[src/rtl/relobi_mux.sv]
// ---------------------------------------------------------------------------
// relobi_mux
//
// Shares one reliable-OBI (relobi) manager port between NumSbrPorts
// subordinate ports. Requests are arbitrated round-robin. Up to NumMaxTrans
// granted transactions are tracked in a small FIFO of port indices, so each
// in-order response is steered back to the port that issued it.
//
// The handshake signals req/gnt/rvalid/rready are carried as 3-bit replicas.
// Every piece of control state is held three times. Each replica computes
// its own next state from its own replica bits. The three next-state values
// are majority-voted, and all three registers load the voted value. A single
// upset replica is therefore repaired at the next clock edge.
//
// Optional feature macro: RELOBI_MUX_FAULT_REPORT_EN
//   defined   : fault_o is the OR of the state-voter disagreement flags.
//               It is combinational and rises in the same cycle as the
//               disagreement.
//   undefined : fault_o is tied to 0 and no disagreement flags are built.
//
// Ports
//   clk_i            in   clock
//   rst_i            in   synchronous, active-high reset
//   sbr_ports_req_i  in   NumSbrPorts x obi_req_t, requests from requesters
//   sbr_ports_rsp_o  out  NumSbrPorts x obi_rsp_t, responses to requesters
//   mgr_port_req_o   out  obi_req_t, shared manager request
//   mgr_port_rsp_i   in   obi_rsp_t, shared manager response
//   fault_o          out  voter disagreement seen this cycle
// ---------------------------------------------------------------------------

package obi_pkg;

  typedef struct packed {
    bit          UseRReady;
    bit          Integrity;
    int unsigned AddrWidth;
    int unsigned DataWidth;
  } obi_cfg_t;

  localparam obi_cfg_t ObiDefaultConfig = '{
    UseRReady: 1'b1,
    Integrity: 1'b0,
    AddrWidth: 32,
    DataWidth: 32
  };

  typedef struct packed {
    logic [31:0] addr;
    logic        we;
    logic [3:0]  be;
    logic [31:0] wdata;
  } relobi_a_t;

  typedef struct packed {
    logic [31:0] rdata;
    logic        err;
  } relobi_r_t;

  typedef struct packed {
    relobi_a_t  a;
    logic [2:0] req;
    logic [2:0] rready;
  } relobi_req_t;

  typedef struct packed {
    relobi_r_t  r;
    logic [2:0] gnt;
    logic [2:0] rvalid;
  } relobi_rsp_t;

endpackage

module relobi_mux #(
  parameter obi_pkg::obi_cfg_t ObiCfg      = obi_pkg::ObiDefaultConfig,
  parameter type               obi_req_t   = obi_pkg::relobi_req_t,
  parameter type               obi_rsp_t   = obi_pkg::relobi_rsp_t,
  parameter int unsigned       NumSbrPorts = 2,
  parameter int unsigned       NumMaxTrans = 4
) (
  input  logic     clk_i,
  input  logic     rst_i,
  input  obi_req_t sbr_ports_req_i [NumSbrPorts],
  output obi_rsp_t sbr_ports_rsp_o [NumSbrPorts],
  output obi_req_t mgr_port_req_o,
  input  obi_rsp_t mgr_port_rsp_i,
  output logic     fault_o
);

  if (ObiCfg.Integrity) begin : gen_integrity_unsupported
    $fatal(1, "relobi_mux: ObiCfg.Integrity=1 is not supported");
  end
  if (NumSbrPorts < 2) begin : gen_too_few_ports
    $fatal(1, "relobi_mux: NumSbrPorts must be at least 2");
  end
  if (NumMaxTrans < 1) begin : gen_no_capacity
    $fatal(1, "relobi_mux: NumMaxTrans must be at least 1");
  end

  localparam int unsigned SelW = (NumSbrPorts > 1) ? $clog2(NumSbrPorts) : 1;
  localparam int unsigned IdxW = (NumMaxTrans > 1) ? $clog2(NumMaxTrans) : 1;
  localparam int unsigned CntW = IdxW + 1;

  localparam logic [SelW-1:0] SelLast  = SelW'(NumSbrPorts - 1);
  localparam logic [IdxW-1:0] PtrLast  = IdxW'(NumMaxTrans - 1);
  localparam logic [CntW-1:0] CntFull  = CntW'(NumMaxTrans);
  localparam logic [SelW:0]   NumPorts = (SelW + 1)'(NumSbrPorts);

  typedef logic [SelW-1:0]                  sel_t;
  typedef logic [IdxW-1:0]                  ptr_t;
  typedef logic [CntW-1:0]                  cnt_t;
  typedef logic [NumMaxTrans-1:0][SelW-1:0] fifo_t;

  // Replicated state: index [r] selects replica r.
  sel_t  [2:0] rr_q,   rr_d;
  logic  [2:0] lock_q, lock_d;
  sel_t  [2:0] lsel_q, lsel_d;
  cnt_t  [2:0] cnt_q,  cnt_d;
  ptr_t  [2:0] wptr_q, wptr_d;
  ptr_t  [2:0] rptr_q, rptr_d;
  fifo_t [2:0] fifo_q, fifo_d;

  // Voted next state, loaded into all three replicas.
  sel_t  rr_v;
  logic  lock_v;
  sel_t  lsel_v;
  cnt_t  cnt_v;
  ptr_t  wptr_v;
  ptr_t  rptr_v;
  fifo_t fifo_v;

  // Per-replica combinational decisions.
  sel_t [2:0] sel;
  sel_t [2:0] head;
  logic [2:0] blocked;
  logic [2:0] mreq;
  logic [2:0] hs;
  logic [2:0] rvld;
  logic [2:0] pop;
  logic [2:0] mgr_rready;
  sel_t       sel_v;

  // ---- Arbitration, handshake and response routing, one per replica ----
  always_comb begin
    logic           found;
    logic [SelW:0]  cand;
    for (int r = 0; r < 3; r++) begin
      found      = 1'b0;
      cand       = '0;
      blocked[r] = (cnt_q[r] == CntFull);
      sel[r]     = rr_q[r];
      if (lock_q[r]) begin
        // A request that was issued but not granted must stay on the same
        // port until it is accepted.
        sel[r] = lsel_q[r];
      end else begin
        for (int off = 0; off < int'(NumSbrPorts); off++) begin
          cand = {1'b0, rr_q[r]} + (SelW + 1)'(off);
          if (cand >= NumPorts) begin
            cand = cand - NumPorts;
          end
          if (!found && sbr_ports_req_i[cand[SelW-1:0]].req[r]) begin
            sel[r] = cand[SelW-1:0];
            found  = 1'b1;
          end
        end
      end
      mreq[r] = !blocked[r] && sbr_ports_req_i[sel[r]].req[r];
      hs[r]   = mreq[r] && mgr_port_rsp_i.gnt[r];
      head[r] = fifo_q[r][rptr_q[r]];
      // A response with nothing outstanding is a protocol error; drop it.
      rvld[r] = mgr_port_rsp_i.rvalid[r] && (cnt_q[r] != '0);
    end
  end

  if (ObiCfg.UseRReady) begin : gen_rready
    always_comb begin
      for (int r = 0; r < 3; r++) begin
        mgr_rready[r] = sbr_ports_req_i[head[r]].rready[r];
      end
    end
    assign pop = rvld & mgr_rready;
  end else begin : gen_no_rready
    assign mgr_rready = 3'b111;
    assign pop        = rvld;
  end

  // ---- Per-replica next state ----
  always_comb begin
    for (int r = 0; r < 3; r++) begin
      rr_d[r]   = rr_q[r];
      lock_d[r] = lock_q[r];
      lsel_d[r] = lsel_q[r];
      cnt_d[r]  = cnt_q[r];
      wptr_d[r] = wptr_q[r];
      rptr_d[r] = rptr_q[r];
      fifo_d[r] = fifo_q[r];

      if (mreq[r] && !mgr_port_rsp_i.gnt[r]) begin
        lock_d[r] = 1'b1;
        lsel_d[r] = sel[r];
      end

      if (hs[r]) begin
        lock_d[r]            = 1'b0;
        fifo_d[r][wptr_q[r]] = sel[r];
        wptr_d[r]            = (wptr_q[r] == PtrLast) ? '0 : wptr_q[r] + IdxW'(1);
        rr_d[r]              = (sel[r] == SelLast) ? '0 : sel[r] + SelW'(1);
      end

      if (pop[r]) begin
        rptr_d[r] = (rptr_q[r] == PtrLast) ? '0 : rptr_q[r] + IdxW'(1);
      end

      // Simultaneous push and pop leaves the count unchanged.
      unique case ({hs[r], pop[r]})
        2'b10:   cnt_d[r] = cnt_q[r] + CntW'(1);
        2'b01:   cnt_d[r] = cnt_q[r] - CntW'(1);
        default: cnt_d[r] = cnt_q[r];
      endcase
    end
  end

  // ---- Bitwise majority voters ----
  always_comb begin
    rr_v   = (rr_d[0]   & rr_d[1])   | (rr_d[0]   & rr_d[2])   | (rr_d[1]   & rr_d[2]);
    lock_v = (lock_d[0] & lock_d[1]) | (lock_d[0] & lock_d[2]) | (lock_d[1] & lock_d[2]);
    lsel_v = (lsel_d[0] & lsel_d[1]) | (lsel_d[0] & lsel_d[2]) | (lsel_d[1] & lsel_d[2]);
    cnt_v  = (cnt_d[0]  & cnt_d[1])  | (cnt_d[0]  & cnt_d[2])  | (cnt_d[1]  & cnt_d[2]);
    wptr_v = (wptr_d[0] & wptr_d[1]) | (wptr_d[0] & wptr_d[2]) | (wptr_d[1] & wptr_d[2]);
    rptr_v = (rptr_d[0] & rptr_d[1]) | (rptr_d[0] & rptr_d[2]) | (rptr_d[1] & rptr_d[2]);
    fifo_v = (fifo_d[0] & fifo_d[1]) | (fifo_d[0] & fifo_d[2]) | (fifo_d[1] & fifo_d[2]);
    // The address/data payload follows the majority view of the selection.
    sel_v  = (sel[0] & sel[1]) | (sel[0] & sel[2]) | (sel[1] & sel[2]);
  end

`ifdef RELOBI_MUX_FAULT_REPORT_EN
  logic [6:0] vote_err;

  always_comb begin
    vote_err[0] = (rr_d[0]   != rr_d[1])   || (rr_d[1]   != rr_d[2]);
    vote_err[1] = (lock_d[0] != lock_d[1]) || (lock_d[1] != lock_d[2]);
    vote_err[2] = (lsel_d[0] != lsel_d[1]) || (lsel_d[1] != lsel_d[2]);
    vote_err[3] = (cnt_d[0]  != cnt_d[1])  || (cnt_d[1]  != cnt_d[2]);
    vote_err[4] = (wptr_d[0] != wptr_d[1]) || (wptr_d[1] != wptr_d[2]);
    vote_err[5] = (rptr_d[0] != rptr_d[1]) || (rptr_d[1] != rptr_d[2]);
    vote_err[6] = (fifo_d[0] != fifo_d[1]) || (fifo_d[1] != fifo_d[2]);
  end

  assign fault_o = |vote_err;
`else
  assign fault_o = 1'b0;
`endif

  // ---- State registers: every replica reloads the voted value ----
  always_ff @(posedge clk_i) begin
    // Port indices in the FIFO and the locked port are only meaningful
    // under cnt/lock, so they need no reset.
    lsel_q <= {3{lsel_v}};
    fifo_q <= {3{fifo_v}};
    if (rst_i) begin
      rr_q   <= '0;
      lock_q <= '0;
      cnt_q  <= '0;
      wptr_q <= '0;
      rptr_q <= '0;
    end else begin
      rr_q   <= {3{rr_v}};
      lock_q <= {3{lock_v}};
      cnt_q  <= {3{cnt_v}};
      wptr_q <= {3{wptr_v}};
      rptr_q <= {3{rptr_v}};
    end
  end

  // ---- Output muxing ----
  always_comb begin
    mgr_port_req_o        = sbr_ports_req_i[sel_v];
    mgr_port_req_o.req    = mreq;
    mgr_port_req_o.rready = mgr_rready;
    for (int k = 0; k < int'(NumSbrPorts); k++) begin
      // The read payload is broadcast; only the replica strobes are steered.
      sbr_ports_rsp_o[k] = mgr_port_rsp_i;
      for (int r = 0; r < 3; r++) begin
        sbr_ports_rsp_o[k].gnt[r]    = hs[r]   && (sel[r]  == SelW'(k));
        sbr_ports_rsp_o[k].rvalid[r] = rvld[r] && (head[r] == SelW'(k));
      end
    end
  end

endmodule

[config.mk]
export PLATFORM = ihp-sg13g2
export DESIGN_NAME = relobi_mux
export DESIGN_NICKNAME = d
export VERILOG_FILES = /design/src/rtl/relobi_mux.sv
export SDC_FILE = /design/constraint.sdc
export NUM_CORES = 1
export LEC_CHECK = 0
export BUFFER_PORTS_ARGS = -buffer_cell sg13g2_buf_2
export CAP_MARGIN = 5
export CORE_UTILIZATION = 35
export CTS_CLUSTER_SIZE = 8
export DETAILED_ROUTE_END_ITERATION = 8
export GPL_ROUTABILITY_DRIVEN = 0
export MAX_ROUTING_LAYER = Metal4
export PLACE_DENSITY = 0.86
export SLEW_MARGIN = 0
export SYNTH_ARGS = -nofsm -noshare
export SYNTH_HDL_FRONTEND = slang
export SYNTH_SLANG_ARGS = --single-unit
export TNS_END_PERCENT = 5
[constraint.sdc]
create_clock -name clk_i -period 1.6 [get_ports clk_i]
set_input_delay 0.08 -clock clk_i [delete_from_list [all_inputs] [get_ports clk_i]]
set_output_delay 0.08 -clock clk_i [all_outputs]
set_load 0.02 [all_outputs]
**After elaboration in Yosys (flattened, before gate mapping)**

Cells that the tools add are included.

- Register bits: 14
- Latch bits: 0
- Memory bits (writable): 0
- Bits in read-only memories: 0
- Input bits: 191
- Output and inout bits: 154
- Logic and storage cells: 229
- Memories kept: 0

- Add/sub/neg operators: 10
- Multiply operators: 0
- Div/mod/pow operators: 0
- Magnitude comparators: 16
- Eq/ne operators: 9
- Shift operators: 0
- Multiplexer cells: 92
- Bitwise gates (word level): 56
- Reductions and logical operators: 36

Operators by type and width:

| operator | count |
|---|---|
| $mux W75 | 3 |
| $mux W6 | 9 |
| $mux W4 | 12 |
| $mux W5 | 9 |
| $mux W1 | 40 |
| $logic_and A1 B1 Y1 | 28 |
| $ge A2 B2 Y1 const B | 12 |
| $not A1 Y2 | 11 |
| $pmux W3 S2 | 3 |
| $mux W2 | 8 |
| $and A1 B1 Y1 | 12 |
| $and A2 B2 Y2 | 6 |
| $and A3 B3 Y3 | 4 |
| $and A4 B4 Y4 | 3 |
| $bwmux W4 | 3 |
| $eq A2 B2 Y1 const B | 5 |
| $mux W3 | 3 |
| $or A1 B1 Y1 | 8 |
| $or A2 B2 Y2 | 4 |
| $or A4 B4 Y4 | 2 |
| $logic_not A1 Y1 | 7 |
| $eq A2 B1 Y1 const B | 3 |
| $lt A2 B3 Y1 const B | 2 |
| $or A3 B3 Y3 | 2 |
| other kinds (13) | 20 |

**Depth between registers and ports, before layout**

- Depth after elaboration: 24
- Depth in mapped cells: 11
- Gate-level depth less buffers: 7

**Worst setup path before layout**

No wires, ideal clock.

- Kind: register to register
- From: reg rptr_q[4] (netlist bit)
- To: reg cnt_q[8] (netlist bit)
- Library setup time: 122 ps
- Data arrival time: 1282 ps
- Data required time: 1478 ps
- Setup slack: 196 ps
- Cell stages (with the launch flop): 9
- Cells stage by stage: dfrbpq_1 > mux4_1 > buf_8 > mux2_2 > and2_1 > a22oi_1 > o21ai_1 > a22oi_1 > mux2_1

RTL lines:

| item | line | source |
|---|---|---|
| from (decl) | 119 | `ptr_t [2:0] rptr_q, rptr_d;` |
| from (signal assigned) | 271 | `rptr_q <= {3{rptr_v}};` |
| to (signal assigned) | 269 | `cnt_q <= {3{cnt_v}};` |
| to (decl) | 117 | `cnt_t [2:0] cnt_q, cnt_d;` |

==> impl_metrics.json <==
{
  "vias": 3525,
  "drv_cap": 0,
  "via_per_inst": 5.90,
  "hp-class": "primary input to register",
  "fin_crit_sh_pct": 95.7,
  "drc": 0,
  "grt_antenna_before_repair": 0,
  "cts_buffers": 3,
  "crit_path_end_kind": "output pin",
  "crit_end": "mgr_port_req_o[64]",
  "tightest_slew_ps": 334,
  "dp_hpwl_um": 18100,
  "yosysSeqAreaShare_pct": 14.1,
  "ys_ff_latch": 14,
  "grt_busiest_layer": "Metal2",
  "areaGrowthSynthToFinish_pct": 43.6,
  "htreeDepth": 1,
  "synth_flop_cell": "dfrbpq_1",
  "hold_viol_final": 0,
  "r2r_end": "rr_q[2]",
  "grt_pass1_wl_um": 28900,
  "metal4_usage_pct": 1.29,
  "grtUsagemetal2_pct": 25.5,
  "cp-start-kind": "register",
  "leakage_nw": 450,
  "finalCriticalPeriod_ps": 1530,
  "skew_ps": 3.24,
  "r2r-start": "cnt_q[7]",
  "syn_inst": 393,
  "pin_count": 345,
  "drive_gt1_share_pct": 46.7,
  "worstPathArrival_ps": 1450,
  "power_density_nw_per_um2": 265,
  "n_antenna_cell": 0,
  "rsz0062_at_grt": "yes",
  "num_rows": 30,
  "synth_area_per_cell_um2": 12.4,
  "core_um2": 13300,
  "nNetsFinal": 790,
  "dr.pass1.iters": 5,
  "fmax_ghz": 0.653,
  "grt_pass1_vias": 3617,
  "netlist_area_um2": 4860,
  "seqCellArea_um2": 689,
  "dieHeight_um": 153,
  "yosys_warnings": 1,
  "p_total_mw": 1.85,
  "final_common_cell": "buf_2",
  "grtUsagemetal3_pct": 18.6,
  "fill_cells": 781,
  "regToRegSetupSlack_ps": 70,
  "final_cell_mix": "buf_2 (244), mux2_1 (73), o21ai_1 (32), buf_1 (26), a21oi_1 (23)",
  "cts_sinks": 14,
  "cts.clk_slew.worst_paths_ps": 60,
  "crit_path_start": "rr_q[2]",
  "drt_iter0_drc": 240,
  "postCtsHoldBufs": 0,
  "route.detailed.wl_per_inst_um": 34.3,
  "start_util_pct": 36.6,
  "grt_overflow": 0,
  "multi_input_area_um2": 3300,
  "drv_slew": 0,
  "ant_nets": 0,
  "finalWirelength_um": 20500,
  "grt_max_degree": 9,
  "outcome": "finished clean",
  "path_class": "register to output pin",
  "synth_cell_types": 34,
  "crit_required_ps": 1520,
  "tap_cells": 0,
  "cts_root_buf": "buf_4",
  "fin_util_pct": 52.6,
  "clockBufferDepth": 2,
  "vdd_drop_max_v": 0.00476,
  "critPathMaxFanout": 8,
  "reg2reg_depth": 7,
  "setup_viol": 0,
  "grtUsageTotal_pct": 15.5,
  "cts_tree": "done",
  "clock_latency_ps": 180,
  "die_area_um2": 23400,
  "drv_fanout": 0,
  "numPortBuffers": 244,
  "slew_headroom_pct": 86.7,
  "die_x_um": 153
}
report_power, final:
part,switching [mW],internal [mW]
combinational,0.584,0.594
sequential,0.0182,0.503
clock,0.0812,0.0696
kinds of logic (layout without fill, tap and decap cells):
logic type	after synthesis	count (layout)	share of synthesized area [%]
multiplexers	79	79	30.0
other	2	15	0.299
AND/OR/NAND/NOR	104	104	18.9
AO/OA/AOI/OAI	81	81	16.9
buffers and inverters	108	299	18.3
flip-flops	14	14	14.1
XOR/XNOR	5	5	1.49
layer usage:
| layer | vias up | routed length [µm] |
|---|---|---|
| Metal5 | - | 0 |
| Metal4 | 0 | 1180 |
| Metal3 | 166 | 9740 |
| Metal2 | 1665 | 9580 |
| Metal1 | 1694 | - |
metrics by stage:
stage	std cells	setup WS, ps	instance area, µm²	setup TNS, ps	hold WS, ps
3_3_place_gp	587	130	6660	0	160
6_report	597	68.2	6980	0	45.5
2_1_floorplan	406	196	4960	0	161
4_1_cts	593	3.10	6760	0	40.2
5_1_grt	597	-46.5	6980	-779	43.8
3_5_place_dp	587	84.4	6660	0	160
flip-flops by register name, indices dropped and copies added (netlist names):
register,count
cnt_q,3
fifo_q,4
lsel_q,1
wptr_q,2
rr_q,1
rptr_q,2
lock_q,1
cell type report:
| type | count | area share, % |
|---|---|---|
| Tie cell | 15 | 1.56 |
| Timing Repair Buffer | 285 | 39.8 |
| Sequential cell | 14 | 9.88 |
| Clock buffer | 3 | 0.624 |
| Multi-Input combinational cell | 269 | 47.2 |
| Inverter | 11 | 0.858 |
worst max-delay path: stages (launching register included):
cell,delay [ps]
dfrbpq_2,220
nor2b_2,120
a21oi_2,50
or2_1,130
nor2_2,60
nor2_1,50
a21oi_2,80
buf_8,110
buf_16,80
buf_2,90
mux2_1,160
buf_2,100
how the worst min path moves through the flow:
stage | startpoint | cells past startpoint | slack [ps] | end
finish | rst_i | 2 | 50 | rptr_q[5]
global placement | mgr_port_rsp_i[18] | 0 | 160 | sbr_ports_rsp_o[57]
global route | rst_i | 2 | 40 | rptr_q[5]
floorplan | mgr_port_rsp_i[4] | 1 | 160 | lock_q[0]
detailed placement | mgr_port_rsp_i[18] | 0 | 160 | sbr_ports_rsp_o[57]
CTS | rst_i | 2 | 40 | rptr_q[5]
cells in the mapped netlist, types with 8 or more instances:
library cell | number | area share [%]
mux2_1 | 75 | 28
buf_1 | 74 | 11
o21ai_1 | 32 | 6.0
a21oi_1 | 25 | 4.7
nor2_1 | 21 | 3.1
nor2b_1 | 18 | 3.4
nand2_1 | 17 | 2.5
buf_2 | 16 | 3.0
dfrbpq_1 | 14 | 14
and2_1 | 11 | 2.1
inv_1 | 11 | 1.2
nor3_1 | 9 | 1.7
a21o_1 | 8 | 2.1
a22oi_1 | 8 | 1.8
repair_timing:
| action | 4_1_cts | 5_1_grt |
|---|---|---|
| resized for setup | 8 | 26 |
| setup endpoints to repair | 58 | 63 |
| pin swaps | 2 | 4 |
| setup buffers | 3 | 4 |
(Power assumes the default switching activity.)
